File: src/rtl/pipe_ctrl_pkg.sv
// Shared CPU definitions for the pipeline controller: PC-source encodings,
// MD-unit FSM states and the exception vector.
package pipe_ctrl_pkg;

   typedef enum logic [1:0] {
      PC_SEL_SEQ = 2'b00,
      PC_SEL_EXC = 2'b01,
      PC_SEL_EPC = 2'b10
   } pc_sel_t;

   typedef enum logic [1:0] {
      MD_IDLE = 2'b00,
      MD_MULT = 2'b01,
      MD_DIV  = 2'b10
   } md_state_t;

   localparam logic [31:0] EXC_VECTOR = 32'h0000_4180;

   // Next-PC mux shared with the fetch stage, keyed by the pc_sel code.
   function automatic logic [31:0] next_pc(input logic [1:0] sel,
                                           input logic [31:0] seq_pc,
                                           input logic [31:0] epc);
      logic [31:0] pc;
      pc = seq_pc;
      if (sel == PC_SEL_EXC) pc = EXC_VECTOR;
      else if (sel == PC_SEL_EPC) pc = epc;
      return pc;
   endfunction

endpackage

File: src/rtl/pipe_ctrl_md_timer.sv
// Busy timer for the multiply/divide unit: tracks which operation is in
// flight and counts down its fixed latency.
module md_timer
   import pipe_ctrl_pkg::*;
#(
   parameter int MULT_CYCLES = 5,
   parameter int DIV_CYCLES  = 10
) (
   input  logic clk,
   input  logic reset,
   input  logic md_go,
   input  logic md_div,
   output logic md_busy
);

   localparam logic [3:0] MULT_LOAD = 4'(MULT_CYCLES);
   localparam logic [3:0] DIV_LOAD  = 4'(DIV_CYCLES);

   md_state_t  state;
   logic [3:0] cnt;

   // A new start always wins, so back-to-back md instructions restart the count.
   always_ff @(posedge clk or posedge reset) begin
      if (reset) begin
         state   <= MD_IDLE;
         cnt     <= '0;
         md_busy <= 1'b0;
      end else if (md_go) begin
         if (md_div) begin
            state <= MD_DIV;
            cnt   <= DIV_LOAD;
         end else begin
            state <= MD_MULT;
            cnt   <= MULT_LOAD;
         end
         md_busy <= 1'b1;
      end else if (state != MD_IDLE) begin
         if (cnt <= 4'd1) begin
            state   <= MD_IDLE;
            cnt     <= '0;
            md_busy <= 1'b0;
         end else begin
            cnt <= cnt - 4'd1;
         end
      end
   end

endmodule

File: src/rtl/pipe_ctrl.sv
// Pipeline hazard/flush controller: stalls for load-use and MD-unit hazards,
// redirects the PC on exceptions and eret, and launches the MD timer.
module pipe_ctrl
   import pipe_ctrl_pkg::*;
#(
   parameter int MULT_CYCLES = 5,
   parameter int DIV_CYCLES  = 10
) (
   input  logic       clk,
   input  logic       reset,
   input  logic       stall_req_D,
   input  logic       md_use_D,
   input  logic       md_start_E,
   input  logic       md_div_E,
   input  logic       exc_M,
   input  logic       eret_M,
   output logic       en_PC,
   output logic       en_FD,
   output logic       flush_FD,
   output logic       flush_DE,
   output logic       flush_EM,
   output logic       flush_MW,
   output logic [1:0] pc_sel,
   output logic       md_go,
   output logic       md_busy
);

   logic stall;

   // A start is dropped when the M stage redirects; the E-stage instruction is being killed.
   assign md_go = md_start_E & ~exc_M & ~eret_M & ~reset;
   assign stall = stall_req_D | (md_use_D & (md_busy | md_start_E));

   md_timer #(
      .MULT_CYCLES (MULT_CYCLES),
      .DIV_CYCLES  (DIV_CYCLES)
   ) u_md_timer (
      .clk     (clk),
      .reset   (reset),
      .md_go   (md_go),
      .md_div  (md_div_E),
      .md_busy (md_busy)
   );

   // Redirects outrank stalls: a flushed pipeline has no hazard left to wait on.
   always_comb begin
      en_PC    = 1'b1;
      en_FD    = 1'b1;
      flush_FD = 1'b0;
      flush_DE = 1'b0;
      flush_EM = 1'b0;
      flush_MW = 1'b0;
      pc_sel   = PC_SEL_SEQ;
      if (reset) begin
         flush_FD = 1'b1;
         flush_DE = 1'b1;
         flush_EM = 1'b1;
         flush_MW = 1'b1;
      end else if (exc_M) begin
         pc_sel   = PC_SEL_EXC;
         flush_FD = 1'b1;
         flush_DE = 1'b1;
         flush_EM = 1'b1;
         flush_MW = 1'b1;
      end else if (eret_M) begin
         pc_sel   = PC_SEL_EPC;
         flush_FD = 1'b1;
         flush_DE = 1'b1;
         flush_EM = 1'b1;
      end else if (stall) begin
         en_PC    = 1'b0;
         en_FD    = 1'b0;
         flush_DE = 1'b1;
      end
   end

endmodule

File: config.mk
export PLATFORM = asap7
export DESIGN_NAME = pipe_ctrl
export DESIGN_NICKNAME = d
export VERILOG_FILES = /design/src/rtl/pipe_ctrl_pkg.sv /design/src/rtl/pipe_ctrl_md_timer.sv /design/src/rtl/pipe_ctrl.sv
export SDC_FILE = /design/constraint.sdc
export NUM_CORES = 1
export LEC_CHECK = 0
export BUFFER_PORTS_ARGS = -buffer_cell BUFx2_ASAP7_75t_R
export CAP_MARGIN = 10
export CORE_AREA = 1 1 5.1 5.3
export CORNER = BC
export CTS_CLUSTER_SIZE = 14
export DETAILED_ROUTE_END_ITERATION = 8
export DIE_AREA = 0 0 6.1 6.3
export PLACE_DENSITY = 0.69
export RECOVER_POWER = 100
export SLEW_MARGIN = 20
export SYNTH_ARGS = -nofsm -noshare
export SYNTH_HDL_FRONTEND = slang
export SYNTH_SLANG_ARGS = --single-unit
File: constraint.sdc
# times in ps, capacitances in fF
create_clock -name clk -period 189 [get_ports clk]
set_clock_uncertainty 20 [all_clocks]
set_input_delay 18.9 -clock clk [delete_from_list [all_inputs] [get_ports clk]]
set_output_delay 18.9 -clock clk [all_outputs]
set_load 0.5 [all_outputs]
Word level (Yosys, flattened, before mapping)
Index checks and enable logic that the tools add are counted.
- output and inout bits: 10
- logic and storage cells: 45
- register bits after elaboration: 7
- bits of input ports: 8
- order comparisons: 1
- reductions and logical operators: 4
- muxes and demuxes: 27
- bitwise logic cells: 9
- $add $sub $neg: 1
- operators by type and width (kind ; number):
    $mux W1 ; 16
    $mux W4 ; 4
    $mux W2 ; 7
    $reduce_bool A2 Y1 ; 3
    $and A1 B1 Y1 ; 4
    $le A4 B1 Y1 const B ; 1
    $sub A4 B1 Y4 const B ; 1
    $not A1 Y1 ; 3
    $or A1 B1 Y1 ; 2
    $reduce_and A2 Y1 ; 1

Logic depth before layout (Yosys ltp)
Gate-level depths: netlist (run 1).
- depth after elaboration: 7
- mapped depth: 4
- mapped depth without buffers: 4

Cells and area by module
From an unflattened synthesis (run 1), not the netlist that was laid out.
- cells, all modules: 50
- area, all modules: 6.751 µm²
- by module, submodules not included (module ; area an instance (µm²) ; cells an instance ; sequential area each (µm²) ; instances):
    md_timer ; 5.409 ; 34 ; 2.654 ; 1
    pipe_ctrl ; 1.341 ; 16 ; 0.000 ; 1

Worst setup path after synthesis (run 1)
Ideal clock, no wire load.
- kind: register to register
- start: register u_md_timer.state[0]
- end: register u_md_timer.cnt[2]
- data arrival time: 120.3 ps
- library setup time: 14.7 ps
- path slack: 34.0 ps
- required time: 154.3 ps
- path buffers: 0
- stages on the path, launching flop included: 4
- clock period less this slack: 155.0 ps
- cells stage by stage: DFFASRHQNx1 > NAND2x1 > AND4x1 > OA31x2
- longest elaborated chain between the ends: 2
- RTL lines (element ; RTL line ; source):
    start, declared ; pipe_ctrl_md_timer.sv:19 ; md_state_t state;
    start signal, assigned ; pipe_ctrl_md_timer.sv:25 ; state <= MD_IDLE;
    start signal, assigned ; pipe_ctrl_md_timer.sv:30 ; state <= MD_DIV;
    start signal, assigned ; pipe_ctrl_md_timer.sv:33 ; state <= MD_MULT;
    $reduce_bool A2 Y1 ; pipe_ctrl_md_timer.sv:37 ; end else if (state != MD_IDLE) begin
    $reduce_bool A2 Y1 (no line) ; - ;
    end signal, assigned ; pipe_ctrl_md_timer.sv:43 ; cnt <= cnt - 4'd1;
    end, declared ; pipe_ctrl_md_timer.sv:20 ; logic [3:0] cnt;
Every way passes these cells.
A chain may end at the register's enable or synchronous reset.

Worst setup path in the final report (run 1)
- start: register u_md_timer.md_busy
- end: output port flush_DE
- longest elaborated chain between the ends: 7
- RTL lines (element ; RTL line ; source):
    start, declared ; pipe_ctrl_md_timer.sv:13 ; output logic md_busy
    start signal, assigned ; pipe_ctrl_md_timer.sv:27 ; md_busy <= 1'b0;
    start signal, assigned ; pipe_ctrl_md_timer.sv:36 ; md_busy <= 1'b1;
    start signal, assigned ; pipe_ctrl_md_timer.sv:41 ; md_busy <= 1'b0;
    $or A1 B1 Y1 ; pipe_ctrl.sv:32 ; assign stall = stall_req_D | (md_use_D & (md_busy | md_start_E));
    $and A1 B1 Y1 ; pipe_ctrl.sv:32 ;
    $or A1 B1 Y1 ; pipe_ctrl.sv:32 ;
    $mux W1 ; pipe_ctrl.sv:70 ; end else if (stall) begin
    $mux W1 ; pipe_ctrl.sv:65 ; end else if (eret_M) begin
    $mux W1 ; pipe_ctrl.sv:59 ; end else if (exc_M) begin
    $mux W1 ; pipe_ctrl.sv:54 ; if (reset) begin
    end, declared ; pipe_ctrl.sv:20 ; output logic flush_DE,
Every way passes these cells.

==> results.md, run 1 <==
* Clock latency on the worst-skew pair at 28 ps
* Rows at 15
* Least-Margin Pin Slew at 46.6 ps
* Synthesized cell area at 6.96 um2
* Internal power at 0.000182 W
* Crit. End Element: output pin
* Drt total wl at 148 um
* Post_cts resized at 0
* Number of fill cells at 110
* Root buffer cell: BUFx2
* Switch Pwr at 0.000108 W
* Post-route ant nets at 0
* Cell Pwr Density at 29,400 mW/mm2
* Avg Vias per Cell at 5.18
* Vias in the first global route at 559
* Fraction of layout cells with a size suffix above 1 at 0.519
* Area of the multi-input gates at 3.54 um2
* H-tree level count at 1
* Pwr Total at 0.000289 W
* WL/cell at 1.33 um
* Comb power frac at 0.430
* Post-detail-place hpwl at 115 um
* Final Hold Fails at 0
* FF/Latch Area at 2.65 um2
* CP arrival at 129 ps
* Tcrit/Tclk final at 0.888
* Total core area at 16.4 um2
* Fmax at 5960 MHz
* Seq pwr share at 0.398
* Sequential fraction of the synthesis area at 0.382
* Via count at 575
* Setup Buffers After CTS at 0
* Area grow syn2layout at 41.7%
* Clk pwr share at 0.171
* Post-synthesis instance total at 50
* First-pass GRT wire length at 239 um
* FF-to-FF setup slack at 28 ps
* Overflow after GRT at 0
* # hold bufs at CTS at 7
* Synth Register Bits at 7
* GRT Overall Usage at 0.0511
* Worst hold path type: in -> reg
* WP data required at 150 ps
* Number of max-cap violations at 0
* Total iterations of the first detailed-routing run at 2
* Layout Nets at 90
* Synth cell types at 21
* RSZ-0062 raised after global routing: false
* Switching share of power at 0.372
* Starting Density at 0.424
* Die footprint at 38.4 um2
* Worst-path fanout max at 3
* DIE WIDTH at 6.10 um
* Worst setup SP type: flip-flop
* Largest net degree at the start of global routing at 9
* Leakage at 4.77 nW
* Relative slew slack at 0.854
* GPL Wtd Cong at 0.476
* Clock Tree Buf Depth at 2
* IO Pins at 18
* Setup TNS at 0 ps
* Final setup fails at 0
* I/O Buffers at 17
* Crit path kind: reg -> out
* TritonCTS clock tree: built
* YS warnings at 1
* Residual DRC count at 0
* Die Ht at 6.30 um
* Final Max Tran Viols at 0
* N_diodes at 0
* Initial DRC count at 3
* Outcome: finished clean
* Sink Count at 7
* Post-layout min period at 168 ps
* Clock Pin Slew Worst Setup and Hold Paths at 12 ps
* Worst VDD drop at 6.28 mV
* Syn avg cell area at 0.139 um2
* CTS Buf Count at 3
==> through the flow <==
stage / worst slack, ps / cells / hold slack [ps] / utilization / cell area, um2
after detailed placement: 30.3 / 100 / 12.4 / 0.556 / 9.11
final: 21.1 / 111 / 5.21 / 0.601 / 9.86
after floorplan: 34.0 / 56 / -3.74 / - / 7.22
after CTS: 20.1 / 111 / 4.56 / 0.604 / 9.91
after global routing: 15.9 / 111 / 4.71 / 0.601 / 9.86
after global placement: 31.1 / 100 / 12.4 / 0.556 / 9.11
==> worst paths after layout <==
check,from,end,cells past startpoint
max,u_md_timer.md_busy,flush_DE,4
max in group asynchronous,reset,u_md_timer.cnt[0],4
min reg2reg,u_md_timer.state[1],u_md_timer.state[1],1
min,md_start_E,u_md_timer.state[0],3
min in group asynchronous,reset,u_md_timer.cnt[2],4
max reg2reg,u_md_timer.state[0],u_md_timer.cnt[2],3
==> synth_stat cells (all sizes together) <==
cell | instances | area (um2)
OR4 | 2 | 0.233
OA21 | 2 | 0.204
DFFASRHQN | 7 | 2.65
AOI21 | 2 | 0.233
NOR2 | 1 | 0.146
AO31 | 1 | 0.233
NAND2 | 1 | 0.0875
OAI21 | 4 | 0.467
AND3 | 4 | 0.350
NAND3 | 1 | 0.160
AO21 | 2 | 0.175
AND2 | 3 | 0.262
INV | 9 | 0.437
AND4 | 1 | 0.102
BUF | 3 | 0.219
OR3 | 2 | 0.219
TIEHI | 1 | 0.0437
AO33 | 2 | 0.292
OA31 | 2 | 0.437
==> cells in the final DEF (no fill, tap or decap), types with 2 or more instances in the layout <==
cell type | synthesis | routed
DFFASRHQNx1 | 7 | 7
AND3x1 | 4 | 4
BUFx2 | 3 | 28
OA31x2 | 2 | 2
AO21x1 | 2 | 2
INVx1 | 8 | 8
OAI21x1 | 4 | 4
TIEHIx1 | 1 | 7
AO33x2 | 2 | 2
AND2x2 | 3 | 3
OR4x2 | 2 | 2
OA21x2 | 2 | 2
AOI21x1 | 2 | 2
==> state kept, by name, indices dropped and copies added (netlist names) <==
signal and cells:
u_md_timer.cnt 4, u_md_timer.state 2, u_md_timer.md_busy 1
==> cell type report <==
type / instances / area share
Clock buffer: 4 / 0.0296
Tie cell: 7 / 0.0311
Tap cell: 30 / 0.0888
Sequential cell: 7 / 0.269
Timing Repair Buffer: 24 / 0.178
Multi-Input combinational cell: 30 / 0.359
Inverter: 9 / 0.0444
==> critical path, stage by stage (launching register included) <==
cell         delay (ps)
DFFASRHQNx1          39
INVx1                10
OA21x2               20
OR3x1                20
BUFx2                13
==> cells by family (layout without fill, tap and decap cells) <==
| kind of cell | count (synthesis) | in the layout | synth area share |
|---|---|---|---|
| DFF | 7 | 7 | 0.382 |
| other | 1 | 7 | 0.00629 |
| and+or+nand+nor | 15 | 15 | 0.224 |
| buffers and inverters | 12 | 37 | 0.0943 |
| AOI/OAI and AO/OA | 15 | 15 | 0.294 |
==> power by group through the flow <==
| stage | Clock (W) | Sequential, W | Combinational, W |
|---|---|---|---|
| floorplan | 0 | 0.000112 | 0.000101 |
| global placement | 0 | 0.000117 | 0.000120 |
| detailed placement | 0 | 0.000117 | 0.000120 |
| CTS | 0.0000498 | 0.000116 | 0.000126 |
| global route | 0.0000518 | 0.000118 | 0.000131 |
| finish | 0.0000496 | 0.000115 | 0.000125 |
==> layer usage <==
metal	track usage	wire, um	vias up
M7	0	0	-
M6	0	0	0
M1	-	-	228
M5	0.0359	6	0
M2	0.0992	55	311
M3	0.0960	66	31
M4	0.0206	20	5
No activity file was read; power rests on OpenSTA's default activity.
==> run 2, diff against run 1 <==
--- a/config.mk
+++ b/config.mk
@@ -7,12 +7,14 @@
 export LEC_CHECK = 0
 export BUFFER_PORTS_ARGS = -buffer_cell BUFx2_ASAP7_75t_R
 export CAP_MARGIN = 10
-export CORE_AREA = 1 1 5.1 5.3
+export CELL_PAD_IN_SITES_DETAIL_PLACEMENT = 1
+export CELL_PAD_IN_SITES_GLOBAL_PLACEMENT = 1
+export CORE_MARGIN = 1
+export CORE_UTILIZATION = 37
 export CORNER = BC
 export CTS_CLUSTER_SIZE = 14
 export DETAILED_ROUTE_END_ITERATION = 8
-export DIE_AREA = 0 0 6.1 6.3
-export PLACE_DENSITY = 0.69
+export PLACE_DENSITY_LB_ADDON = 0.1
 export RECOVER_POWER = 100
 export SLEW_MARGIN = 20
 export SYNTH_ARGS = -nofsm -noshare
==> results.md, run 2 (same netlist as run 1, synthesis figures left out) <==
* Final Max Tran Viols at 0
* Least-Margin Pin Slew at 50.3 ps
* Post-layout min period at 169 ps
* RSZ-0062 raised after global routing: false
* Rows at 15
* Leakage at 4.72 nW
* Final Hold Fails at 0
* Seq pwr share at 0.395
* Die footprint at 40.1 um2
* Starting Density at 0.403
* Internal power at 0.000181 W
* Residual DRC count at 0
* GPL Wtd Cong at 0.471
* Relative slew slack at 0.843
* Worst setup SP type: flip-flop
* Switching share of power at 0.376
* N_diodes at 0
* CTS Buf Count at 3
* Max FFs per register at 4
* Setup Buffers After CTS at 0
* Most frequent cells in the layout: BUFx2 (27), INVx1 (8), DFFASRHQNx1 (7), TIEHIx1 (7)
* TritonCTS clock tree: built
* Worst-path fanout max at 3
* Worst VDD drop at 7.90 mV
* Clock latency on the worst-skew pair at 28 ps
* I/O Buffers at 17
* Final setup fails at 0
* Comb power frac at 0.434
* Crit path kind: reg -> out
* Avg Vias per Cell at 5.35
* Post-route ant nets at 0
* Clk pwr share at 0.172
* Sink Count at 7
* Switch Pwr at 0.000109 W
* Number of max-cap violations at 0
* Biggest regs: u_md_timer.cnt x4, u_md_timer.state x2, u_md_timer.md_busy x1
* WP data required at 150 ps
* Post_cts resized at 0
* WL/cell at 1.50 um
* Area grow syn2layout at 40.7%
* Worst hold path type: in -> reg
* H-tree level count at 1
* DIE WIDTH at 6.34 um
* Total iterations of the first detailed-routing run at 1
* Fraction of layout cells with a size suffix above 1 at 0.513
* Number of fill cells at 145
* IO Pins at 18
* Root buffer cell: BUFx2
* Post-detail-place hpwl at 126 um
* FF-to-FF setup slack at 28 ps
* Initial DRC count at 0
* Crit. End Element: output pin
* Via count at 588
* Tcrit/Tclk final at 0.895
* Commonest non-fill, non-tap cell in the layout: BUFx2
* GRT Overall Usage at 0.0570
* Largest net degree at the start of global routing at 9
* Clock Tree Buf Depth at 2
* Total core area at 17.3 um2
* Fin worst setup slack at 19.9 ps
* Layout Nets at 89
* Cell Pwr Density at 29,700 mW/mm2
* Setup TNS at 0 ps
* Clock Pin Slew Worst Setup and Hold Paths at 11 ps
* First-pass GRT wire length at 277 um
* Outcome: finished clean
* Overflow after GRT at 0
* Largest Register: u_md_timer.cnt
* Die Ht at 6.34 um
* CP arrival at 130 ps
* Fmax at 5910 MHz
* Vias in the first global route at 626
* Placement Setup Slack at 29.7 ps
* Drt total wl at 165 um
[run 2: power by group through the flow]
stage,clock (W),combinational [W],sequential (W)
finish,0.0000498,0.000126,0.000115
global route,0.0000535,0.000131,0.000116
CTS,0.0000506,0.000127,0.000115
detailed placement,0,0.000121,0.000116
global placement,0,0.000120,0.000116
floorplan,0,0.000101,0.000112
[run 2: final timing paths]
check	from	to	depth (start not counted)
setup / recovery	u_md_timer.md_busy	flush_DE	4
hold / removal	md_start_E	u_md_timer.state[0]	3
setup reg to reg	u_md_timer.state[1]	u_md_timer.cnt[2]	3
hold reg to reg	u_md_timer.state[0]	u_md_timer.state[0]	1
max in group asynchronous	reset	u_md_timer.cnt[1]	4
min in group asynchronous	reset	u_md_timer.state[1]	4
[run 2: worst max-delay path, cell delays in order, from the launching register on]
cell and delay, ps:
DFFASRHQNx1 39, INVx1 10, OA21x2 20, OR3x1 20
BUFx2 13
[run 2: repair_timing]
item	4_1_cts	5_1_grt
hold endpoints to repair	10	0
endpoints found under the setup margin	0	0
hold buffers	6	0
[run 2: final cells by class]
cell class | instances | area (um2) | share of cell area
Clock buffer | 4 | 0.292 | 0.0298
Tie cell | 7 | 0.306 | 0.0313
Tap cell | 30 | 0.875 | 0.0894
Sequential cell | 7 | 2.65 | 0.271
Inverter | 9 | 0.437 | 0.0447
Multi-Input combinational cell | 30 | 3.54 | 0.362
Timing Repair Buffer | 23 | 1.68 | 0.171
[run 2: per-stage QoR]
stage	cells	hold WS, ps	cell area [um2]	util	power [W]
after detailed placement	100	13.0	9.11	0.527	0.000236
after CTS	110	5.00	9.84	0.570	0.000292
final	110	5.60	9.78	0.566	0.000290
after floorplan	56	-3.74	7.22	-	0.000213
after global routing	110	4.73	9.78	0.566	0.000301
after global placement	100	12.7	9.11	0.527	0.000236
[run 2: per-layer routing]
metal	up-vias	track usage	wire length, um
M7	-	0	0
M6	0	0	0
M5	0	0.0443	11
M4	11	0.0237	13
M3	34	0.109	80
M2	316	0.104	61
M1	227	-	-
